**src/rtl/mem_port_arbiter_pkg.sv**
```systemverilog
// Shared constants and types for mem_port_arbiter and its tag queue.
package mem_port_arbiter_pkg;

  typedef enum logic {
    ARB_SRC_I = 1'b0,
    ARB_SRC_D = 1'b1
  } arb_src_e;

  localparam int unsigned MEMARB_MAX_OUTSTANDING = 4;
  localparam int unsigned MEMARB_STARVE_LIMIT    = 8;

  function automatic arb_src_e arb_other(input arb_src_e src);
    return (src == ARB_SRC_I) ? ARB_SRC_D : ARB_SRC_I;
  endfunction

endpackage

```
**src/rtl/mem_port_arbiter_tag_fifo.sv**
```systemverilog
// In-order 1-bit source-tag queue; head is read straight from the registered slots.
module arb_tag_fifo
  import mem_port_arbiter_pkg::*;
#(
  parameter int unsigned DEPTH = MEMARB_MAX_OUTSTANDING,
  localparam int unsigned AW = $clog2(DEPTH),
  localparam int unsigned CW = AW + 1
) (
  input  logic          clk,
  input  logic          rst,
  input  logic          push,
  input  arb_src_e      push_tag,
  input  logic          pop,
  output arb_src_e      head,
  output logic [CW-1:0] count,
  output logic          full,
  output logic          empty
);

  arb_src_e      slots [DEPTH];
  logic [AW-1:0] wr_ptr;
  logic [AW-1:0] rd_ptr;
  logic          do_push;
  logic          do_pop;

  assign full    = (count == CW'(DEPTH));
  assign empty   = (count == '0);
  assign do_push = push && !full;
  assign do_pop  = pop && !empty;
  assign head    = slots[rd_ptr];

  always_ff @(posedge clk) begin
    if (rst) begin
      wr_ptr <= '0;
      rd_ptr <= '0;
      count  <= '0;
    end else begin
      if (do_push) begin
        slots[wr_ptr] <= push_tag;
        wr_ptr        <= wr_ptr + AW'(1);
      end
      if (do_pop) begin
        rd_ptr <= rd_ptr + AW'(1);
      end
      case ({do_push, do_pop})
        2'b10:   count <= count + CW'(1);
        2'b01:   count <= count - CW'(1);
        default: count <= count;
      endcase
    end
  end

endmodule

```
**src/rtl/mem_port_arbiter.sv**
```systemverilog
// Shares one memory port between I fetch and D load/store; routes responses by tag.
// Define MEMARB_RR_EN for round-robin arbitration instead of fixed D priority.
module mem_port_arbiter
  import mem_port_arbiter_pkg::*;
#(
  parameter int unsigned MAX_OUTSTANDING = MEMARB_MAX_OUTSTANDING,
  parameter int unsigned STARVE_LIMIT    = MEMARB_STARVE_LIMIT
) (
  input  logic        clk,
  input  logic        rst,
  input  logic [63:0] im_req_addr,
  input  logic        im_req_valid,
  output logic        im_req_ready,
  output logic [63:0] im_resp_rdata,
  output logic        im_resp_valid,
  input  logic [63:0] dm_req_addr,
  input  logic [63:0] dm_req_wdata,
  input  logic [7:0]  dm_req_wmask,
  input  logic        dm_req_wen,
  input  logic        dm_req_valid,
  output logic        dm_req_ready,
  output logic [63:0] dm_resp_rdata,
  output logic        dm_resp_valid,
  output logic [63:0] mem_req_addr,
  output logic [63:0] mem_req_wdata,
  output logic [7:0]  mem_req_wmask,
  output logic        mem_req_wen,
  output logic        mem_req_valid,
  input  logic        mem_req_ready,
  input  logic [63:0] mem_resp_rdata,
  input  logic        mem_resp_valid,
  output logic        arb_err
);

  localparam int unsigned CW = $clog2(MAX_OUTSTANDING) + 1;

  logic [CW-1:0] outstanding;
  logic          q_full;
  logic          q_empty;
  arb_src_e      q_head;
  arb_src_e      push_tag;
  logic          push;
  logic          pop;
  logic          can_issue;
  logic          d_wins_tie;
  logic          grant_d;
  logic          grant_i;

`ifdef MEMARB_RR_EN
  arb_src_e rr_ptr;

  assign d_wins_tie = (rr_ptr == ARB_SRC_D);

  always_ff @(posedge clk) begin
    if (rst) begin
      rr_ptr <= ARB_SRC_D;
    end else if (push) begin
      rr_ptr <= arb_other(push_tag);
    end
  end
`else
  localparam int unsigned SW = $clog2(STARVE_LIMIT + 1);

  logic [SW-1:0] starve_cnt;
  logic          i_forced;

  assign i_forced   = (starve_cnt == SW'(STARVE_LIMIT));
  assign d_wins_tie = !i_forced;

  // Saturates at the limit so I keeps winning ties until it is finally accepted.
  always_ff @(posedge clk) begin
    if (rst || !im_req_valid || im_req_ready) begin
      starve_cnt <= '0;
    end else if (!i_forced) begin
      starve_cnt <= starve_cnt + SW'(1);
    end
  end
`endif

  assign can_issue = !rst && (outstanding < CW'(MAX_OUTSTANDING));
  assign grant_d   = dm_req_valid && (!im_req_valid || d_wins_tie);
  assign grant_i   = im_req_valid && !grant_d;

  assign mem_req_valid = can_issue && (im_req_valid || dm_req_valid);
  assign im_req_ready  = grant_i && can_issue && mem_req_ready;
  assign dm_req_ready  = grant_d && can_issue && mem_req_ready;

  always_comb begin
    mem_req_addr  = im_req_addr;
    mem_req_wdata = '0;
    mem_req_wmask = '0;
    mem_req_wen   = 1'b0;
    if (grant_d) begin
      mem_req_addr  = dm_req_addr;
      mem_req_wdata = dm_req_wdata;
      mem_req_wmask = dm_req_wmask;
      mem_req_wen   = dm_req_wen;
    end
  end

  assign push     = im_req_ready || dm_req_ready;
  assign push_tag = dm_req_ready ? ARB_SRC_D : ARB_SRC_I;
  assign pop      = !rst && mem_resp_valid && !q_empty;

  arb_tag_fifo #(
    .DEPTH (MAX_OUTSTANDING)
  ) u_tag_fifo (
    .clk      (clk),
    .rst      (rst),
    .push     (push),
    .push_tag (push_tag),
    .pop      (pop),
    .head     (q_head),
    .count    (outstanding),
    .full     (q_full),
    .empty    (q_empty)
  );

  assign im_resp_rdata = mem_resp_rdata;
  assign dm_resp_rdata = mem_resp_rdata;
  assign im_resp_valid = pop && (q_head == ARB_SRC_I);
  assign dm_resp_valid = pop && (q_head == ARB_SRC_D);

  always_ff @(posedge clk) begin
    if (rst) begin
      arb_err <= 1'b0;
    end else if (mem_resp_valid && q_empty) begin
      arb_err <= 1'b1;
    end
  end

  always_ff @(posedge clk) begin
    if (!rst) begin
      assert (!(push && q_full));
    end
  end

endmodule
```
**config.mk**
```make
export PLATFORM = ihp-sg13g2
export DESIGN_NAME = mem_port_arbiter
export DESIGN_NICKNAME = d
export VERILOG_FILES = /design/src/rtl/mem_port_arbiter_pkg.sv /design/src/rtl/mem_port_arbiter_tag_fifo.sv /design/src/rtl/mem_port_arbiter.sv
export SDC_FILE = /design/constraint.sdc
export NUM_CORES = 1
export LEC_CHECK = 0
export BUFFER_PORTS_ARGS = -buffer_cell sg13g2_buf_2
export CAP_MARGIN = 20
export CORE_AREA = 20 20 167 170
export DETAILED_ROUTE_END_ITERATION = 10
export DIE_AREA = 0 0 187 190
export PLACE_DENSITY = 0.7
export SYNTH_ARGS = -nofsm -noshare
export SYNTH_HDL_FRONTEND = slang
export SYNTH_SLANG_ARGS = --single-unit
```
**constraint.sdc**
```tcl
create_clock -name clk -period 1.05 [get_ports clk]
set_input_delay 0.105 -clock clk [delete_from_list [all_inputs] [get_ports clk]]
set_output_delay 0.105 -clock clk [all_outputs]
set_load 0.02 [all_outputs]
```
Yosys cells after proc, flatten, opt, wreduce, memory -nomap -nowiden

Memories as Yosys holds them, arrays and structs flattened. A register that Yosys moved wholly into a read port is not among the register bits.
Index checks and enable logic that the tools add are counted.

Input port bits: 271
Memory bits (writable): 4
Register bits: 12
Memories: 1

Memories:

| name             | words | width | read ports | clocked after Yosys merged registers in | wr ports | line                            | source |
|---|---|---|---|---|---|---|---|
| u_tag_fifo.slots | 4     | 1     | 1          | 1                                       | 1        | mem_port_arbiter_tag_fifo.sv:20 | `arb_src_e slots [DEPTH];` |

$lt $le $gt $ge: 1
Reduce and logical (&&, ||, !) cells: 28
Muxes and demuxes: 11
Eq/ne operators: 4
$add $sub $neg: 5
Bitwise operators: 1

Operators with widths:

| operator                                                           | number |
|---|---|
| 64-bit 2-to-1 mux                                                  | 2 |
| 1-bit logical AND                                                  | 15 |
| 8-bit 2-to-1 mux                                                   | 1 |
| 1-bit zero test                                                    | 6 |
| 3-bit one-hot mux with 2 select lines                              | 1 |
| 1-bit logical OR                                                   | 5 |
| 1-bit 2-to-1 mux                                                   | 5 |
| 2-bit by 1-bit adder with 2-bit output, second input constant      | 2 |
| 4-bit by 1-bit adder with 4-bit output, second input constant      | 1 |
| 4-bit == test, second input constant                               | 1 |
| 2-bit 2-to-1 mux                                                   | 2 |
| 3-bit by 1-bit adder with 3-bit output, second input constant      | 1 |
| 3-bit == test, second input constant                               | 1 |
| 3-bit zero test                                                    | 1 |
| 3-bit < comparator, second input constant                          | 1 |
| 3-bit by 1-bit subtractor with 3-bit output, second input constant | 1 |
| 2-bit by 1-bit == test with 1-bit output, second input constant    | 1 |
| 2-bit == test, second input constant                               | 1 |
| 2-bit nonzero test                                                 | 1 |
| 1-bit inverter                                                     | 1 |

Logic depth before layout (Yosys ltp)

Gate-level depths: netlist of the first run.

Word-level depth: 13
Depth in mapped cells: 7
Depth with buffers taken out: 5

Cells and area by module

A second synthesis of the first run with hierarchy kept.

Cells, all modules: 382
Area, all modules: 4859.0 um2

Modules (own cells, without submodules):

| module           | cells an instance | instances | area each (um2) |
|---|---|---|---|
| mem_port_arbiter | 317               | 1         | 3657.8 |
| arb_tag_fifo     | 65                | 1         | 1201.1 |

Worst setup path before layout of the first run

OpenSTA, ideal clock, no wires.

Path type: reg-to-output
Start point: register starve_cnt[1]
End point: output mem_req_addr[19]
Required time: 0.945 ns
Stages on the path, launching flop included: 7
Setup slack: 0.082 ns
Arrival: 0.863 ns
Cell sequence: dfrbpq_1 -> nor3_2 -> a21oi_1 -> buf_2 -> buf_4 -> buf_4 -> mux2_1

Cells in the longest elaborated chain, start to end: 5

Ends and longest elaborated chain:

| what                   | line                   | source |
|---|---|---|
| from (decl)            | mem_port_arbiter.sv:64 | `logic [SW-1:0] starve_cnt;` |
| from (signal assigned) | mem_port_arbiter.sv:75 | `starve_cnt <= starve_cnt + SW'(1);` |
| 4-bit == test          | mem_port_arbiter.sv:67 | `assign i_forced = (starve_cnt == SW'(STARVE_LIMIT));` |
| 1-bit zero test        | --                     |  |
| 1-bit logical OR       | mem_port_arbiter.sv:81 | `assign grant_d = dm_req_valid && (!im_req_valid \|\| d_wins_tie);` |
| 1-bit logical AND      | mem_port_arbiter.sv:81 |  |
| 64-bit 2-to-1 mux      | mem_port_arbiter.sv:93 | `if (grant_d) begin` |
| to (decl)              | mem_port_arbiter.sv:24 | `output logic [63:0] mem_req_addr,` |

Every way passes these cells.

Worst setup path after layout of the first run

Start point: register starve_cnt[1]
End point: output mem_req_wdata[44]

Cells in the longest elaborated chain, start to end: 5

Ends and longest elaborated chain:

| what              | line                   | source |
|---|---|---|
| 4-bit == test     | mem_port_arbiter.sv:67 |  |
| 1-bit zero test   | --                     |  |
| 1-bit logical OR  | mem_port_arbiter.sv:81 |  |
| 1-bit logical AND | mem_port_arbiter.sv:81 |  |
| 64-bit 2-to-1 mux | mem_port_arbiter.sv:93 |  |
| to (decl)         | mem_port_arbiter.sv:25 | `output logic [63:0] mem_req_wdata,` |

Every way passes these cells.

==> impl_metrics.tcl, run 1 <==
set metrics [dict create \
    syn-cell-area_um2 4580 \
    path_class "flip-flop to primary output" \
    crit_buf_inv 6 \
    numPortBuffers 349 \
    synth_top_area_cell "mux2_1" \
    ys_types 29 \
    synth_compound_area_share_pct 1.78 \
    failed_checks "setup timing" \
    crit_arrival_ns 1.13 \
    slowest_stage "dfrbpq_1" \
    grt_pass1_vias 3728 \
    gp_congestion 0.654 \
    min_period_ns 1.23 \
    cpPeakStageDelay_ns 0.18 \
    layout_setup_ws_ns -0.182 \
    fill_cells 1166 \
    io-pin-count 542 \
    ant_nets 0 \
    hold_path_depth 2 \
    hold_path_end "arb_err" \
    power.density_nw_per_um2 331 \
    synth-seq-area-share_pct 19.3 \
    hold_class "primary input to flip-flop" \
    row_count 38 \
    detail_route.first_pass.iterations 4 \
    ir_drop_uv 2770 \
    synth.area.top_cells "mux2_1, buf_1, dfrbpq_1" \
    worstSetupStartpointType "flip-flop" \
    htreeDepth 2 \
    status "finished, violations left" \
    nets 924 \
    ys_ff_latch 18 \
    drv_fanout 0 \
    core_um2 21000 \
    clkLatencyLatePin_ns 0.14 \
    cp-end-kind "primary output" \
    drive_gt1_share_pct 66.3 \
    fin_crit_sh_pct 117 \
    wl_per_cell_um 39.1 \
    finalSetupTns_ns -16.02 \
    die_height_um 190 \
    skew_ns 0.00204 \
    area_growth_syn_to_layout_pct 117 \
    synth_common_cells "buf_1, and2_1, mux2_1" \
    hold-worst-slack_ns 0.153 \
    hold_buffers 0 \
    dieArea_um2 35500 \
    rrSetupSlack_ns -0.02 \
    worstReg2RegEnd "u_tag_fifo.slots[0]" \
    clkSinkCount 18 \
    postRouteWirelength_mm 25.5 \
    diodes 0 \
    grt_max_degree 9 \
    hold_viol_final 0 \
    rr_startpoint "starve_cnt[1]" \
    crit_family "buffers and inverters" \
    dpl.hpwl_mm 19.9 \
    worst-path-max-fanout 8 \
    routed_via_density 5.15 \
    synth-main-ff-cell "dfrbpq_1" \
    yosys.area_share.xor_xnor_pct 2.54 \
    holdCritStartpoint "rst" \
    worst_slew_pin_slew_ns 0.176 \
    die_x_um 187 \
    synthSimpleGateAreaFrac_pct 23.7 \
    crit_chain "nor3_2, a21oi_2, buf_8, buf_16, buf_16, buf_8, buf_16, and2_1, buf_8" \
    overflow 0 \
    cts_buffer_depth 2 \
    setup_viol 142 \
    required_ns 0.94 \
    rsz0062_at_grt "true" \
    synth_most_common_cell "buf_1" \
    slew_viol_final 0 \
    yosysTopAreaCellShare_pct 26.9 \
    synth_cells 371 \
    grt_first_pass_wirelength_mm 32.6 \
    timing.fmax_mhz 812 \
    tap_cells 0 \
    track_usage_pct 8.71 \
    cts_root_buf "buf_8" \
    rr_worst_depth 8 \
    clk_pin_slew_ns 0.03 \
    ys_warn_count 1 \
    syn_avg_cell_area_um2 12.3 \
    slew_headroom_pct 93.0 \
    cellLeakagePower_nw 846 \
    drc 0 \
    floorplan.initialDensity_pct 21.8 \
    dr_total_vias 3366 \
    antenna_found_initial 0 \
    place_ws_ns -0.220 \
    drv_cap 0 \
    cts_buffers 5 \
    synth_mux_area_share_pct 27.8 \
    drtIter0Drc 177 \
    synth_comb_area_leader "multiplexers" \
    cts_tree "done" \
]
## layout make-up
cell class / count / area [µm²] / share of cell area (%)
repair buffers: 403 / 6140 / 61.9
multi-input cells: 203 / 2620 / 26.4
flip-flops and latches: 18 / 884 / 8.90
tie cells: 18 / 131 / 1.32
clock buffers: 5 / 118 / 1.19
inverters: 4 / 25.4 / 0.256
clock inverters: 2 / 10.9 / 0.110
## how the worst max path moves through the flow
stage / to / from / cells after the start
floorplan: mem_req_addr[19] / starve_cnt[1] / 6
global placement: mem_req_wdata[46] / starve_cnt[3] / 9
detailed placement: mem_req_addr[15] / starve_cnt[3] / 9
CTS: mem_req_addr[15] / starve_cnt[2] / 8
global route: mem_req_wmask[4] / starve_cnt[3] / 10
finish: mem_req_wdata[44] / starve_cnt[1] / 9
## layout by cell type, fill, tap and decap left out
cell type / Yosys / routed
buf_2: 12 / 240
buf_8: 0 / 132
mux2_1: 68 / 67
and2_1: 75 / 49
and2_2: 0 / 26
tiehi: 1 / 18
buf_16: 0 / 18
dfrbpq_1: 18 / 17
buf_1: 128 / 15
nor2_1: 15 / 13
nor2b_1: 5 / 5
nand2_1: 5 / 5
nor3_1: 5 / 5
xnor2_1: 5 / 5
inv_1: 2 / 4
nand3_1: 4 / 4
nor2_2: 1 / 3
a21o_1: 3 / 3
xor2_1: 3 / 3
buf_4: 5 / 3
inv_2: 2 / 2
nor3_2: 2 / 2
a21oi_2: 1 / 2
nand3b_1: 2 / 2
nand2b_1: 2 / 2
mux2_2: 0 / 1
and3_2: 0 / 1
mux4_1: 1 / 1
nor4_2: 1 / 1
nand2_2: 1 / 1
o21ai_1: 1 / 1
a22oi_1: 1 / 1
dfrbpq_2: 0 / 1
## through the flow
| stage | instances | power (mW) | util (%) | cell area (µm²) |
|---|---|---|---|---|
| 3_3_place_gp | 633 | 2.15 | 34.7 | 7290 |
| 4_1_cts | 650 | 3.14 | 44.7 | 9410 |
| 2_1_floorplan | 388 | 1.79 | - | 4700 |
| 6_report | 653 | 3.28 | 47.2 | 9930 |
| 3_5_place_dp | 635 | 2.16 | 34.7 | 7300 |
| 5_1_grt | 653 | 3.41 | 47.2 | 9930 |
## kinds of logic after synthesis
family                    count (synthesis)
buffers and inverters                   149
and+or+nand+nor                         119
muxes                                    69
DFF                                      18
xor gates and xnor gates                  8
AOI/OAI and AO/OA                         7
other                                     1
## timing repair
| action | CTS | global route |
|---|---|---|
| endpoints found under the setup margin | 138 | 141 |
| pin swaps | 73 | 15 |
| setup buffers | 8 | 5 |
| gates resized for setup | 145 | 63 |
## report_power, final
| group | switching (mW) | internal, mW |
|---|---|---|
| sequential | 0.0136 | 0.974 |
| clock | 0.189 | 0.356 |
| combinational | 0.655 | 1.10 |
| total | 0.857 | 2.43 |
## worst register-to-register path, stage by stage (launching register included)
cell and delay, ns:
dfrbpq_1 0.18, nor3_2 0.12, a21oi_2 0.09, buf_8 0.10
buf_1 0.08, buf_8 0.08, and3_2 0.10, buf_8 0.08
mux2_1 0.12
## routing by layer
| layer | track usage (%) | up-vias | wire, µm |
|---|---|---|---|
| Metal5 | 0.474 | - | 346 |
| Metal4 | 0.546 | 16 | 665 |
| Metal3 | 14.5 | 103 | 11000 |
| Metal2 | 19.7 | 1613 | 13500 |
| Metal1 | - | 1634 | - |
Power figures use the tool's default switching activity.
==> run 2, diff against run 1 <==
--- a/config.mk
+++ b/config.mk
@@ -11,6 +11,7 @@
 export DETAILED_ROUTE_END_ITERATION = 10
 export DIE_AREA = 0 0 187 190
 export PLACE_DENSITY = 0.7
+export REMOVE_ABC_BUFFERS = 1
 export SYNTH_ARGS = -nofsm -noshare
 export SYNTH_HDL_FRONTEND = slang
 export SYNTH_SLANG_ARGS = --single-unit
==> run 2 against run 1 <==
Net effect: the flow still finishes with violations (setup timing); sequential cell count stayed put; final cell count stayed put; global-route usage is 7.1 points higher; setup slack worse by 0.018 ns; non-clock buffer count stayed put; critical endpoint is now mem_req_addr[35]; largest cell class unchanged; largest power group unchanged; highest routed layer unchanged.
==> impl_metrics.tcl, run 2 (same netlist as run 1, synthesis figures left out) <==
set metrics [dict create \
    htreeDepth 2 \
    wl_per_cell_um 70.7 \
    hold-worst-slack_ns 0.213 \
    area_growth_syn_to_layout_pct 110 \
    min_period_ns 1.25 \
    drive_gt1_share_pct 64.0 \
    dieArea_um2 35500 \
    slew_headroom_pct 93.9 \
    numPortBuffers 349 \
    gp_congestion 0.622 \
    wl_metal2_mm 19.7 \
    hold_viol_final 0 \
    row_count 38 \
    grt_pass1_vias 3694 \
    drc 0 \
    cts_buffer_depth 2 \
    fin_crit_sh_pct 119 \
    postRouteWirelength_mm 46.2 \
    timing.fmax_mhz 800 \
    antenna_found_initial 0 \
    worstSetupStartpointType "flip-flop" \
    ir_drop_uv 2460 \
    dp_cells 631 \
    grt_first_pass_wirelength_mm 52.2 \
    power.density_nw_per_um2 340 \
    nets 924 \
    grt_max_degree 9 \
    routed_via_density 5.91 \
    cts_tree "done" \
    rsz0062_at_grt "true" \
    worst-path-max-fanout 8 \
    die_x_um 187 \
    drv_fanout 0 \
    crit_arrival_ns 1.14 \
    fill_cells 1211 \
    hold_buffers 0 \
    worst_slew_pin_slew_ns 0.153 \
    setup_viol 133 \
    path_class "flip-flop to primary output" \
    final_cells 653 \
    skew_ns 0.00299 \
    clk_pin_slew_ns 0.03 \
    dr_wl_metal4_mm 6.28 \
    drv_cap 0 \
    clkSinkCount 18 \
    final_cell_mix "buf_2, buf_8, mux2_1" \
    slew_viol_final 0 \
    track_usage_pct 15.8 \
    dpl_cell_area_um2 7300 \
    tap_cells 0 \
    io-pin-count 542 \
    core_um2 21000 \
    failed_checks "setup timing" \
    holdCritStartpoint "mem_resp_rdata[54]" \
    detail_route.first_pass.iterations 4 \
    rr_startpoint "starve_cnt[2]" \
    diodes 0 \
    layout_setup_ws_ns -0.200 \
    ant_nets 0 \
    floorplan.initialDensity_pct 21.8 \
    cp-end-kind "primary output" \
    cellLeakagePower_nw 850 \
    dpl.hpwl_mm 41.5 \
    stdcell_area_um2 9610 \
    cts_buffers 5 \
    dr_total_vias 3856 \
    drtIter0Drc 391 \
    startpoint "starve_cnt[2]" \
    final_common_cell "buf_2" \
    required_ns 0.94 \
    wl_metal3_mm 17.8 \
    place_ws_ns -0.0760 \
    die_height_um 190 \
    hold_class "primary input to primary output" \
    overflow 0 \
    status "finished, violations left" \
    clkLatencyLatePin_ns 0.14 \
    cts_root_buf "buf_8" \
    power_mw 3.27 \
]
[run 2: cell count changes in the layout (fill, tap and decap cells not counted), moves of 4 or more]
cell / previous run / this run
and2_1: 49 / 63
buf_4: 3 / 27
buf_16: 18 / 14
and2_2: 26 / 12
buf_8: 132 / 113
[run 2: final timing paths]
check        depth (start not counted)  slack (ns)                   to
max                                  7       -0.20     mem_req_addr[35]
min                                  0        0.21    dm_resp_rdata[54]
max reg2reg                          8       -0.04  u_tag_fifo.slots[1]
min reg2reg                          1        0.32  u_tag_fifo.slots[1]
[run 2: cell type report]
type | count | area [µm²] | share of cell area [%]
Clock buffer | 5 | 118 | 1.23
Clock inverter | 2 | 10.9 | 0.113
Inverter | 4 | 25.4 | 0.264
Multi-Input combinational cell | 203 | 2590 | 26.9
Sequential cell | 18 | 885 | 9.22
Tie cell | 18 | 131 | 1.36
Timing Repair Buffer | 403 | 5850 | 60.9
[run 2: per-stage QoR]
step / utilization [%] / TNS, ns
after CTS: 41.9 / -13.10
final: 45.7 / -13.95
after floorplan: - / -438.37
after global placement: 34.7 / -1.99
after global routing: 45.7 / -22.98
after detailed placement: 34.7 / -2.61
[run 2: power by group]
group / internal (mW) / switching [mW]
clock: 0.356 / 0.196
sequential: 0.975 / 0.0179
combinational: 1.05 / 0.676
total: 2.38 / 0.889
[run 2: what timing repair did]
item | CTS | global route
gates resized for setup | 117 | 73
setup endpoints to repair | 142 | 143
pin swaps | 43 | 12
setup buffers | 4 | 12
[run 2: worst max-delay path: stages (launching register included)]
cell,delay [ns]
dfrbpq_1,0.18
nor3_2,0.13
a21oi_2,0.10
buf_8,0.12
buf_16,0.09
buf_16,0.08
mux2_1,0.19
buf_8,0.11
[run 2: layer usage]
| layer | GRT usage, % | up-vias | part of all wire (%) |
|---|---|---|---|
| Metal3 | 20.7 | 237 | 39 |
| Metal2 | 35.3 | 1945 | 43 |
| Metal5 | 3.12 | - | 5.0 |
| Metal4 | 5.73 | 47 | 14 |
| Metal1 | - | 1627 | - |
==> run 3, diff against run 2 <==
--- a/config.mk
+++ b/config.mk
@@ -7,11 +7,12 @@
 export LEC_CHECK = 0
 export BUFFER_PORTS_ARGS = -buffer_cell sg13g2_buf_2
 export CAP_MARGIN = 20
-export CORE_AREA = 20 20 167 170
+export CORE_AREA = 20 20 165 168
 export DETAILED_ROUTE_END_ITERATION = 10
-export DIE_AREA = 0 0 187 190
-export PLACE_DENSITY = 0.7
+export DIE_AREA = 0 0 185 188
+export PLACE_DENSITY = 0.73
 export REMOVE_ABC_BUFFERS = 1
 export SYNTH_ARGS = -nofsm -noshare
 export SYNTH_HDL_FRONTEND = slang
+export SYNTH_HIERARCHICAL = 1
 export SYNTH_SLANG_ARGS = --single-unit
==> run 3 against run 2 <==
Net effect: the run still ends with setup timing unresolved; die area down 2.1%; non-clock buffer count rose by 21; setup slack worse by 0.077 ns; critical path type unchanged.
==> impl_metrics.tcl, run 3 <==
set metrics [dict create \
    cts_buffer_depth 2 \
    grt_max_degree 9 \
    clkSinkCount 18 \
    drv_cap 0 \
    rsz0062_at_grt "true" \
    setup_viol 142 \
    power.density_nw_per_um2 324 \
    cts_root_buf "buf_8" \
    hold_class "primary input to flip-flop" \
    layout_setup_ws_ns -0.276 \
    required_ns 0.94 \
    path_class "flip-flop to primary output" \
    area_growth_syn_to_layout_pct 108 \
    cellLeakagePower_nw 814 \
    skew_ns 0.00211 \
    synth_cells 382 \
    gp_congestion 0.693 \
    stdcell_area_um2 10100 \
    synth_compound_area_share_pct 1.79 \
    synth_mux_area_share_pct 26.2 \
    failed_checks "setup timing" \
    yosys.area_share.xor_xnor_pct 1.79 \
    cp-end-kind "primary output" \
    crit_buf_inv 4 \
    synth_most_common_cell "buf_1" \
    tap_cells 0 \
    numPortBuffers 349 \
    ys_warn_count 4 \
    cts_buffers 5 \
    synthSimpleGateAreaFrac_pct 24.5 \
    crit_arrival_ns 1.22 \
    core_um2 20800 \
    slew_headroom_pct 93.3 \
    crit_chain "nor2b_2, nand3b_1, and2_1, buf_8, buf_16, buf_16, mux2_1, buf_8" \
    postRouteWirelength_mm 41.5 \
    ys_ff_latch 18 \
    status "finished, violations left" \
    htreeDepth 2 \
    dr_total_vias 4326 \
    dp_cells 663 \
    diodes 0 \
    track_usage_pct 13.7 \
    io-pin-count 542 \
    crit_family "buffers and inverters" \
    power_mw 3.28 \
    ant_nets 0 \
    ir_drop_uv 5520 \
    synth-main-ff-cell "dfrbpq_1" \
    min_period_ns 1.33 \
    ys_types 30 \
    floorplan.initialDensity_pct 23.4 \
    dpl_cell_area_um2 7450 \
    clkLatencyLatePin_ns 0.14 \
    final_common_cell "buf_2" \
    hold_buffers 0 \
    syn_avg_cell_area_um2 12.7 \
    fin_crit_sh_pct 126 \
    slew_viol_final 0 \
    antenna_found_initial 0 \
    die_height_um 188 \
    overflow 0 \
    drc 0 \
    grt_first_pass_wirelength_mm 46.6 \
    syn-cell-area_um2 4860 \
    worst-path-max-fanout 8 \
    drtIter0Drc 577 \
    dieArea_um2 34800 \
    wl_per_cell_um 60.6 \
    slowest_stage "dfrbpq_1" \
    yosysTopAreaCellShare_pct 25.4 \
    drive_gt1_share_pct 62.2 \
    routed_via_density 6.32 \
    die_x_um 185 \
    drv_fanout 0 \
    synth-seq-area-share_pct 18.1 \
    detail_route.first_pass.iterations 4 \
    hold_viol_final 0 \
    final_cells 685 \
    dpl.hpwl_mm 32.5 \
    nets 956 \
    worstSetupStartpointType "flip-flop" \
    timing.fmax_mhz 754 \
    synth_common_cells "buf_1, and2_1, mux2_1" \
    worst_slew_pin_slew_ns 0.167 \
    synth.area.top_cells "mux2_1, buf_1, dfrbpq_1" \
    synth_top_area_cell "mux2_1" \
    cts_tree "done" \
    grt_pass1_vias 3790 \
    row_count 38 \
    clk_pin_slew_ns 0.03 \
    synth_comb_area_leader "buffers and inverters" \
    cpPeakStageDelay_ns 0.18 \
    final_cell_mix "buf_2, buf_8, and2_1" \
]
## run 3: timing repair
item | in CTS | in global routing
resized for setup | 97 | 110
pin swaps | 17 | 43
setup buffers | 6 | 11
setup endpoints to repair | 151 | 153
## run 3: per-layer routing
metal	part of all wire, %	GRT usage (%)	up-vias	wire length (µm)
Metal2	43	29.7	2162	17900
Metal1	-	-	1714	-
Metal4	8.2	1.38	67	3420
Metal5	6.7	3.71	-	2790
Metal3	42	20.6	383	17400
## run 3: worst paths after layout
kind | from | to | slack, ns | cells after the start
worst max-delay path | starve_cnt[3] | mem_req_addr[38] | -0.28 | 8
worst min-delay path | mem_resp_valid | arb_err | 0.16 | 3
worst max register to register | starve_cnt[3] | u_tag_fifo/slots[2] | -0.14 | 9
worst min register to register | arb_err | arb_err | 0.28 | 2
## run 3: cells by family (layout without fill, tap and decap cells)
group | after synthesis | count (layout)
muxes | 69 | 69
buffers and inverters | 148 | 435
and+or+nand+nor | 130 | 130
AOI/OAI and AO/OA | 9 | 9
xor gates and xnor gates | 6 | 6
DFF | 18 | 18
other | 2 | 18
## run 3: final cells by class
class / instances / area, µm²
inverter: 4 / 27.2
multi-input combinational: 214 / 2720
fill: 1141 / 10600
timing repair buffer: 424 / 6230
clock inverter: 2 / 10.9
sequential: 18 / 882
tie: 18 / 131
clock buffer: 5 / 118
## run 3: tightest hold or removal path: cells and delay by family
| family | cells | cell delay (ns) |
|---|---|---|
| simple gates | 1 | 0.03 |
| compound gates | 1 | 0.06 |
| buf+inv | 1 | 0.06 |
## run 3: per-stage QoR
stage               util (%)  hold WS, ns  setup WS, ns  TNS [ns]
finish                  48.8        0.156        -0.276    -27.41
CTS                     42.2        0.151        -0.232    -24.86
detailed placement      35.9        0.210        -0.189     -7.52
floorplan                  -        0.158         -1.52   -184.03
global placement        35.8        0.210       -0.0555     -2.77
global route            48.8        0.160        -0.350    -40.42
## run 3: report_power, final
part / internal, mW / switching, mW
sequential: 0.955 / 0.00889
combinational: 1.08 / 0.694
clock: 0.356 / 0.185
total: 2.40 / 0.888
